==> config.mk <==
export PLATFORM = ihp-sg13g2
export DESIGN_NAME = slice_scheduler
export DESIGN_NICKNAME = d
export VERILOG_FILES = /design/src/rtl/slice_scheduler.sv
export SDC_FILE = /design/constraint.sdc
export NUM_CORES = 1
export LEC_CHECK = 0
export BUFFER_PORTS_ARGS = -buffer_cell sg13g2_buf_2
export CAP_MARGIN = 20
export CORE_UTILIZATION = 30
export DETAILED_ROUTE_END_ITERATION = 10
export PLACE_DENSITY_LB_ADDON = 0.2
export SYNTH_ARGS = -nofsm -noshare
export SYNTH_HDL_FRONTEND = slang
export SYNTH_SLANG_ARGS = --single-unit
==> constraint.sdc <==
create_clock -name i_clk -period 1.9 [get_ports i_clk]
set_input_delay 0.19 -clock i_clk [delete_from_list [all_inputs] [get_ports i_clk]]
set_output_delay 0.19 -clock i_clk [all_outputs]
set_load 0.005 [all_outputs]
==> src/rtl/slice_scheduler.sv <==
// Round-robin time-slice scheduler: lends one modulo-K slot counter to N requesters,
// one owner at a time, for at most K enabled cycles per slice.
module slice_scheduler #(
   parameter int N  = 4,
   parameter int K  = 16,
   parameter int W  = 32,
   parameter int IW = 2
) (
   input  logic          i_clk,
   input  logic          i_rst_n,
   input  logic          i_enable,
   input  logic [N-1:0]  i_req,
   output logic [N-1:0]  o_grant,
   output logic [IW-1:0] o_owner,
   output logic          o_busy,
   output logic [W-1:0]  o_count,
   output logic          o_slice_done
);

   localparam logic [0:0]    S_IDLE   = 1'b0;
   localparam logic [0:0]    S_RUN    = 1'b1;
   localparam logic [W-1:0]  LAST     = W'(K - 1);
   localparam logic [IW-1:0] LAST_IDX = IW'(N - 1);
   localparam logic [IW:0]   N_WIDE   = (IW + 1)'(N);

   logic [0:0]    r_state;
   logic [IW-1:0] r_ptr;
   logic [IW-1:0] r_owner;
   logic [N-1:0]  r_grant;
   logic [W-1:0]  r_count;
   logic          r_slice_done;

   logic [IW-1:0] w_owner_succ;
   logic [IW-1:0] w_arb_base;
   logic          w_owner_req;
   logic          w_slice_end;
   logic          w_pick_valid;
   logic [IW-1:0] w_pick_idx;
   logic [IW:0]   w_sum;

   assign w_owner_succ = (r_owner == LAST_IDX) ? '0 : r_owner + 1'b1;
   // At a slice end the new pointer is used in the same edge, so arbitrate from it directly.
   assign w_arb_base   = (r_state == S_RUN) ? w_owner_succ : r_ptr;
   assign w_owner_req  = i_req[r_owner];
   assign w_slice_end  = !w_owner_req || (r_count == LAST);

   // Scan from the farthest offset down so the offset nearest the base wins.
   always_comb begin
      w_pick_valid = 1'b0;
      w_pick_idx   = '0;
      w_sum        = '0;
      for (int k = N - 1; k >= 0; k--) begin
         w_sum = {1'b0, w_arb_base} + (IW + 1)'(k);
         if (w_sum >= N_WIDE)
            w_sum = w_sum - N_WIDE;
         if (i_req[w_sum[IW-1:0]]) begin
            w_pick_valid = 1'b1;
            w_pick_idx   = w_sum[IW-1:0];
         end
      end
   end

   always_ff @(posedge i_clk or negedge i_rst_n) begin
      if (!i_rst_n) begin
         r_state      <= S_IDLE;
         r_ptr        <= '0;
         r_owner      <= '0;
         r_grant      <= '0;
         r_count      <= '0;
         r_slice_done <= 1'b0;
      end else begin
         r_slice_done <= 1'b0;
         if (i_enable) begin
            if (r_state == S_IDLE) begin
               if (w_pick_valid) begin
                  r_state <= S_RUN;
                  r_grant <= N'(1) << w_pick_idx;
                  r_owner <= w_pick_idx;
                  r_count <= '0;
               end
            end else if (w_slice_end) begin
               // Early release takes priority, so a full slice is only flagged while still requested.
               r_slice_done <= w_owner_req;
               r_ptr        <= w_owner_succ;
               r_count      <= '0;
               if (w_pick_valid) begin
                  r_grant <= N'(1) << w_pick_idx;
                  r_owner <= w_pick_idx;
               end else begin
                  r_state <= S_IDLE;
                  r_grant <= '0;
                  r_owner <= '0;
               end
            end else begin
               r_count <= r_count + 1'b1;
            end
         end
      end
   end

   assign o_grant      = r_grant;
   assign o_owner      = r_owner;
   assign o_busy       = |r_grant;
   assign o_count      = r_count;
   assign o_slice_done = r_slice_done;

endmodule

==> flow_metrics.tcl, run 1 <==
set metrics [dict create \
    vias_per_cell 5.988 \
    reg2reg_from "o_count[0]" \
    synthCells 255 \
    grt_antenna_before_repair 0 \
    io_buffers 46 \
    status "finished, final reports clean" \
    firstDrtPassIters 4 \
    peakVddDrop_v 0.006889 \
    cts_htree_levels 3 \
    syn_area_mm2 0.004139 \
    ys_ff_latch 42 \
    post_cts_resized 0 \
    dieArea_mm2 0.02324 \
    whs_ns 0.1477 \
    grtUsagemetal4 0 \
    fin_util 0.3642 \
    dieHeight_um 152.5 \
    via_count 1988 \
    powerDensity_mw_per_mm2 453.3 \
    cp-startpoint "o_count[0]" \
    grt_start_max_net_pins 9 \
    antenna_left 0 \
    drv_slew 0 \
    finalPower_mw 2.192 \
    diodes 0 \
    hold_buffers 0 \
    rsz0062_at_grt "no" \
    clockRootBuffer "buf_4" \
    placementRows 30 \
    hold_path_depth 2 \
    setup_violations 0 \
    routed_wl_um 8357 \
    drv_fanout 0 \
    finClkSkew_ns 0.004897 \
    grtUsagemetal2 0.1221 \
    insertion_delay_ns 0.23 \
    grt_pass1_wl_um 13450 \
    maxSlewHeadroom 0.8446 \
    r2r_slack_ns 0.30 \
    synth_cell_types 28 \
    tightest_slew_ns 0.3896 \
    initial_core_util 0.3116 \
    crit_path_end_kind "register" \
    grt.busiest_layer "Metal2" \
    critPathArrivalTime_ns 1.70 \
    fp.dieW_um 152.5 \
    drc 0 \
    yosysWarnings 1 \
    clk_pin_slew_ns 0.05 \
    grtUsagemetal3 0.08504 \
    drive_above_1_share 0.1747 \
    dp_hpwl_um 6455 \
    io_pins 47 \
    p_leak_nw 542.3 \
    nWellTaps 0 \
    clock_sinks 42 \
    cap_violations 0 \
    grt_pass1_vias 2127 \
    r2r-end "o_count[31]" \
    ys_seq_area_frac 0.4972 \
    crit_fanout 8 \
    area_delta_synth_final_pct 16.88 \
    synth_ff_type "dfrbpq_1" \
    min_to "r_state" \
    coreArea_mm2 0.01328 \
    min_period_ns 1.597 \
    max_freq_ghz 0.6260 \
    fin_crit_sh 0.8407 \
    hold_viol 0 \
    cts-buffers-inserted 9 \
    gp_congestion 0.4858 \
    min-delay-start "i_enable" \
    cts_tree "done" \
    overflow 0 \
    routedWlPerCell_um 25.17 \
    grt.total_usage 0.05071 \
    syn_nets 262 \
    clockBufferDepth 2 \
    dp.cells 315 \
    crit_type "reg -> reg" \
    drtIter0Drc 84 \
    num-nets-final 335 \
    finalSetupTns_ns 0 \
    cp_data_required_time_ns 2.01 \
    cp-start-kind "register" \
    instances_no_fill 332 \
    avgSynthCellArea_um2 16.23 \
    reg2reg_depth 7 \
    hold_path.class "in -> reg" \
]
final cells by class:
type | instances | area, um2
clock buffers | 9 | 130.6
clock inverters | 6 | 32.66
fillers | 883 | 8444
inverters | 9 | 48.99
multi-input cells | 195 | 1965
flip-flops and latches | 42 | 2058
repair buffers | 71 | 602.4
critical path: stages (launching register included):
cell      delay [ns]
dfrbpq_1        0.27
and4_1          0.25
nand3_1         0.20
nor4_2          0.16
buf_2           0.16
nand4_1         0.19
or3_1           0.18
a21oi_1         0.07
report_power, final:
part | switching, mW | total (mW) | internal [mW]
registers | 0.0841 | 1.41 | 1.33
logic | 0.200 | 0.391 | 0.191
clock network | 0.203 | 0.387 | 0.183
per-layer routing:
layer / up-vias / routed length [um]
Metal1: 1075 / -
Metal4: 0 / 59
Metal2: 899 / 4300
Metal5: - / 0
Metal3: 14 / 3997
registers in the layout, indices dropped and copies added, names as in the netlist:
name,count
o_grant,4
r_ptr,2
o_count,32
o_slice_done,1
r_state,1
o_owner,2
cells in the final DEF (no fill, tap or decap), drive strengths merged:
cell type  netlist  final
a21o             4      4
a21oi            9      9
a22oi            1      1
and2             4      4
and3             3      3
and4             2      2
buf              9     80
dfrbpq          42     42
inv              9     15
mux2             1      1
mux4             1      1
nand2           18     18
nand2b           4      4
nand3           23     23
nand3b           3      3
nand4            9      9
nor2            31     31
nor2b            5      5
nor3            12     12
nor4             9      9
o21ai           25     25
or2              2      2
or3              2      2
or4              3      3
xnor2            5      5
xor2            19     19
cell families (layout without fill, tap and decap cells):
kind of cell    after synthesis  after routing  synth area share
simple gates                130            130            0.2876
flops                        42             42            0.4972
mux                           2              2           0.01359
compound gates               39             39           0.08943
buf+inv                      18             95           0.02806
xor+xnor                     24             24           0.08417
worst max path at each step:
stage,cells after the start,to
detailed placement,8,o_count[14]
finish,7,o_count[31]
global placement,8,o_count[14]
floorplan,6,o_count[31]
CTS,8,o_count[14]
global route,6,o_count[11]
synth_stat cells, types with 5 or more instances:
cell      number  area share
xor2_1        19       0.067
nor2b_1        5       0.011
nand2_1       18       0.032
nand3_1       23       0.050
nor3_1        12       0.026
nand4_1        9       0.024
a21oi_1        9       0.020
dfrbpq_1      42        0.50
o21ai_1       25       0.055
nor4_1         8       0.021
xnor2_1        5       0.018
buf_1          8       0.014
nor2_1        31       0.054
inv_1          9       0.012
what timing repair did:
| item | 4_1_cts | 5_1_grt |
|---|---|---|
| endpoints found under the setup margin | 0 | 7 |
| endpoints found under the hold margin | 0 | 0 |
| setup buffers | 0 | 2 |
metrics by stage:
stage          cell area (um2)  setup slack, ns
2_1_floorplan             4139           0.4391
3_3_place_gp              4658           0.1500
3_5_place_dp              4658           0.1187
4_1_cts                   4821           0.1022
5_1_grt                   4837           0.1105
6_report                  4837           0.3026
(Power assumes the default switching activity.)
==> inputs of run 2 (changes only) <==
==> constraint.sdc (replaced) <==
create_clock -name i_clk -period 1.7 [get_ports i_clk]
set_input_delay 0.17 -clock i_clk [delete_from_list [all_inputs] [get_ports i_clk]]
set_output_delay 0.17 -clock i_clk [all_outputs]
set_load 0.005 [all_outputs]
==> flow_metrics.tcl, run 2 (synthesis results as in run 1) <==
set metrics [dict create \
    overflow 0 \
    routed_wl_um 8566 \
    final_cell_mix "buf_2, dfrbpq_1, nor2_1" \
    cp-start-kind "register" \
    hold_path.class "in -> reg" \
    dp_hpwl_um 6693 \
    post_cts_resized 0 \
    mostFrequentLayoutCell "buf_2" \
    antenna_left 0 \
    area_delta_synth_final_pct 19.55 \
    tightest_slew_ns 0.2797 \
    postCtsSetupRepairBufs 0 \
    dp.cells 324 \
    cap_violations 0 \
    drc 0 \
    setup_violations 0 \
    cts-buffers-inserted 9 \
    vias_per_cell 6.015 \
    powerDensity_mw_per_mm2 500.6 \
    rsz0062_at_grt "no" \
    hold_viol 0 \
    drive_above_1_share 0.1829 \
    regArea_mm2 0.002058 \
    grt_antenna_before_repair 0 \
    fin_crit_sh 0.8952 \
    n_fill_cell 873 \
    clockRootBuffer "buf_4" \
    max_freq_ghz 0.6571 \
    cts_tree "done" \
    grt_pass1_wl_um 13800 \
    drv_slew 0 \
    nWellTaps 0 \
    via_count 2039 \
    peakVddDrop_v 0.004144 \
    multi_input_area_mm2 0.001976 \
    fp.dieW_um 152.5 \
    placementRows 30 \
    insertion_delay_ns 0.24 \
    crit_fanout 8 \
    coreArea_mm2 0.01328 \
    status "finished, final reports clean" \
    drtIter0Drc 81 \
    cts_htree_levels 3 \
    firstDrtPassIters 6 \
    grt_start_max_net_pins 9 \
    finalPower_mw 2.477 \
    diodes 0 \
    p_leak_nw 538.1 \
    crit_type "reg -> reg" \
    clk_pin_slew_ns 0.05 \
    fin_util 0.3725 \
    initial_core_util 0.3116 \
    critPathArrivalTime_ns 1.65 \
    min_period_ns 1.522 \
    hold_buffers 0 \
    drv_fanout 0 \
    instances_no_fill 339 \
    maxSlewHeadroom 0.8884 \
    clock_sinks 42 \
    io_buffers 46 \
    grt_pass1_vias 2135 \
    largest_reg_flops 32 \
    grt.total_usage 0.05275 \
    io_pins 47 \
    clockBufferDepth 2 \
    num-nets-final 342 \
    dieHeight_um 152.5 \
    crit_path_end_kind "register" \
    cp_data_required_time_ns 1.82 \
    routedWlPerCell_um 25.27 \
    dieArea_mm2 0.02324 \
    finalSetupTns_ns 0 \
    gp_congestion 0.4991 \
    finClkSkew_ns 0.003762 \
]
==> run 2: changes by cell type in the layout (fill, tap and decap cells not counted), sizes merged <==
cell	delta
buf	+7
==> run 2: report_power, final <==
part | internal (mW) | switching [mW]
Clock | 0.205 | 0.231
Combinational | 0.231 | 0.251
Sequential | 1.49 | 0.0711
Total | 1.92 | 0.553
==> run 2: final timing paths <==
path | start | end | slack (ns) | cells past startpoint
hold reg to reg | o_grant[0] | o_grant[0] | 0.32 | 2
min in group asynchronous | i_rst_n | o_count[25] | 0.17 | 1
max in group asynchronous | i_rst_n | r_state | 1.07 | 3
setup / recovery | o_count[2] | o_count[24] | 0.18 | 8
hold / removal | i_enable | r_state | 0.13 | 2
setup reg to reg | o_count[2] | o_count[24] | 0.18 | 8
==> run 2: per-layer routing <==
layer / global-route usage / wire (um) / up-vias
Metal1: - / - / 1101
Metal2: 0.1279 / 4383 / 921
Metal3: 0.08772 / 4120 / 17
Metal4: 0 / 62 / 0
Metal5: 0 / 0 / -
==> run 2: final cells by class <==
cell class | count | area share
clock inverter | 6 | 0.006601
multi-input combinational | 195 | 0.3993
clock buffer | 9 | 0.02640
timing repair buffer | 78 | 0.1419
sequential | 42 | 0.4158
inverter | 9 | 0.009901
==> run 2: metrics by stage <==
stage / instance area (um2) / hold WS, ns / setup slack [ns]
2_1_floorplan: 4139 / 0.2438 / 0.2391
3_3_place_gp: 4774 / 0.3052 / 0.1390
3_5_place_dp: 4774 / 0.2950 / 0.1514
4_1_cts: 4937 / 0.1209 / 0.1353
5_1_grt: 4948 / 0.1310 / 0.006113
6_report: 4948 / 0.1267 / 0.1781
==> run 2: worst max-delay path: stages (launching register included) <==
cell	delay, ns
dfrbpq_1	0.23
and4_1	0.20
buf_1	0.12
nand4_1	0.13
o21ai_1	0.20
nor2b_1	0.18
buf_8	0.11
buf_1	0.16
nor2_1	0.07
==> inputs of run 3 (changes only) <==
--- a/config.mk
+++ b/config.mk
@@ -9,7 +9,9 @@
 export CAP_MARGIN = 20
 export CORE_UTILIZATION = 30
 export DETAILED_ROUTE_END_ITERATION = 10
+export GPL_TIMING_DRIVEN = 0
 export PLACE_DENSITY_LB_ADDON = 0.2
+export SLEW_MARGIN = 10
 export SYNTH_ARGS = -nofsm -noshare
 export SYNTH_HDL_FRONTEND = slang
 export SYNTH_SLANG_ARGS = --single-unit
==> flow_metrics.tcl, run 3 (synthesis results as in run 1) <==
set metrics [dict create \
    status "finished, final reports clean" \
    routed_wl_um 8557 \
    route.metal4.wl_um 73 \
    largest_reg_flops 32 \
    area_delta_synth_final_pct 19.42 \
    maxSlewHeadroom 0.8774 \
    crit_family "buffers and inverters" \
    finClkSkew_ns 0.004110 \
    grt_start_max_net_pins 9 \
    reg2reg_from "o_count[0]" \
    placementRows 30 \
    hold_path.class "in -> reg" \
    cp-startpoint "o_count[0]" \
    setup_violations 0 \
    grt_pass1_vias 2184 \
    grt_antenna_before_repair 0 \
    antenna_left 0 \
    io_pins 47 \
    grt_pass1_wl_um 13950 \
    dieArea_mm2 0.02324 \
    clockRootBuffer "buf_4" \
    vias_per_cell 5.854 \
    gp_congestion 0.4903 \
    coreArea_mm2 0.01328 \
    regArea_mm2 0.002058 \
    dp_hpwl_um 6600 \
    powerDensity_mw_per_mm2 500.2 \
    critPathArrivalTime_ns 1.65 \
    finalPower_mw 2.472 \
    clockBufferDepth 2 \
    hold_viol 0 \
    drive_above_1_share 0.2083 \
    finalSetupTns_ns 0 \
    reg2reg_depth 9 \
    clk_pin_slew_ns 0.05 \
    crit_fanout 8 \
    n_fill_cell 896 \
    num-nets-final 339 \
    fin_crit_sh 0.9080 \
    crit_type "reg -> reg" \
    slowest_stage "dfrbpq_1" \
    overflow 0 \
    insertion_delay_ns 0.22 \
    diodes 0 \
    fp.dieW_um 152.5 \
    initial_core_util 0.3116 \
    max_freq_ghz 0.6478 \
    drc 0 \
    multi_input_area_mm2 0.002032 \
    drtIter0Drc 109 \
    cp-start-kind "register" \
    tightest_slew_ns 0.3074 \
    clock_sinks 42 \
    firstDrtPassIters 4 \
    final_cell_mix "buf_2, dfrbpq_1, nor2_1" \
    p_leak_nw 534.3 \
    cts_htree_levels 3 \
    cts_tree "done" \
    io_buffers 46 \
    min_period_ns 1.544 \
    worst-path-buf-inv 4 \
    mostFrequentLayoutCell "buf_2" \
    cts-buffers-inserted 9 \
    cp_num_cells 9 \
    nWellTaps 0 \
    drt-metal2-wl_um 4448 \
    drv_slew 0 \
    cp_data_required_time_ns 1.81 \
    r2r_slack_ns 0.16 \
    r2r-end "o_count[20]" \
    wl_metal3_um 4035 \
    critical_path.most_common_cell "buf_2" \
    peakVddDrop_v 0.005083 \
    grt.total_usage 0.05215 \
    cpPeakStageDelay_ns 0.26 \
    hold_buffers 0 \
    drv_fanout 0 \
    crit_path_end_kind "register" \
    routedWlPerCell_um 25.47 \
    via_count 1967 \
    cap_violations 0 \
    dieHeight_um 152.5 \
    crit_end "o_count[20]" \
    path_cells "and4_2 -> nand4_1 -> o21ai_1 -> buf_2 -> nor2b_1 -> buf_2 -> buf_1 -> buf_2 -> nor2_1" \
]
[run 3: changes by cell type in the layout (fill, tap and decap cells not counted)]
cell    delta
and4_1     -1
and4_2     +1
buf_1      -5
buf_2      +5
buf_8      -3
nor4_1     -5
nor4_2     +5
[run 3: cell type report]
| type | count | area share |
|---|---|---|
| plain buffers | 8 | 0.01248 |
| clock buffers | 9 | 0.02643 |
| clock inverters | 6 | 0.006608 |
| inverters | 9 | 0.009912 |
| multi-input cells | 195 | 0.4112 |
| flip-flops and latches | 42 | 0.4163 |
| repair buffers | 67 | 0.1171 |
[run 3: power breakdown]
part | total [mW] | internal, mW | switching [mW]
clock | 0.431 | 0.205 | 0.226
sequential | 1.58 | 1.49 | 0.0915
combinational | 0.462 | 0.227 | 0.236
[run 3: per-stage QoR]
stage                     utilization  area [um2]  instances  hold slack (ns)  setup WS, ns
after CTS                      0.3661        4863        334           0.1350       0.03004
final                          0.3721        4942        336           0.1430        0.1563
after global routing           0.3721        4942        336           0.1376     -0.008151
after global placement         0.3430        4556        301           0.3084      -0.07821
after detailed placement       0.3512        4665        316           0.3056       -0.1919
after floorplan                     -        4139        255           0.2438        0.2391
[run 3: worst register-to-register path, stage delays in order (launching register included)]
cell and delay (ns):
dfrbpq_1 0.26, and4_2 0.25, nand4_1 0.11, o21ai_1 0.13
buf_2 0.12, nor2b_1 0.10, buf_2 0.15, buf_1 0.12
buf_2 0.14, nor2_1 0.06
[run 3: per-layer routing]
layer	global-route usage	part of all wire	up-vias
Metal1	-	-	1090
Metal2	0.1272	0.52	867
Metal3	0.08623	0.47	10
Metal4	0	0.0085	0
Metal5	0	0	-
[run 3: worst min path at each step]
stage,startpoint,end,slack (ns),depth (start not counted)
finish,i_enable,r_state,0.14,2
global route,i_enable,r_state,0.14,2
CTS,i_enable,r_state,0.13,2
detailed placement,o_grant[2],o_grant[2],0.31,2
global placement,o_grant[0],o_grant[0],0.31,2
floorplan,i_enable,r_state,0.24,1
[run 3: what timing repair did]
item / CTS / global route
endpoints found under the setup margin: 20 / 22
pin swaps: 1 / 2
setup buffers: 3 / 3
resized for setup: 2 / 10
gates cloned: 0 / 0
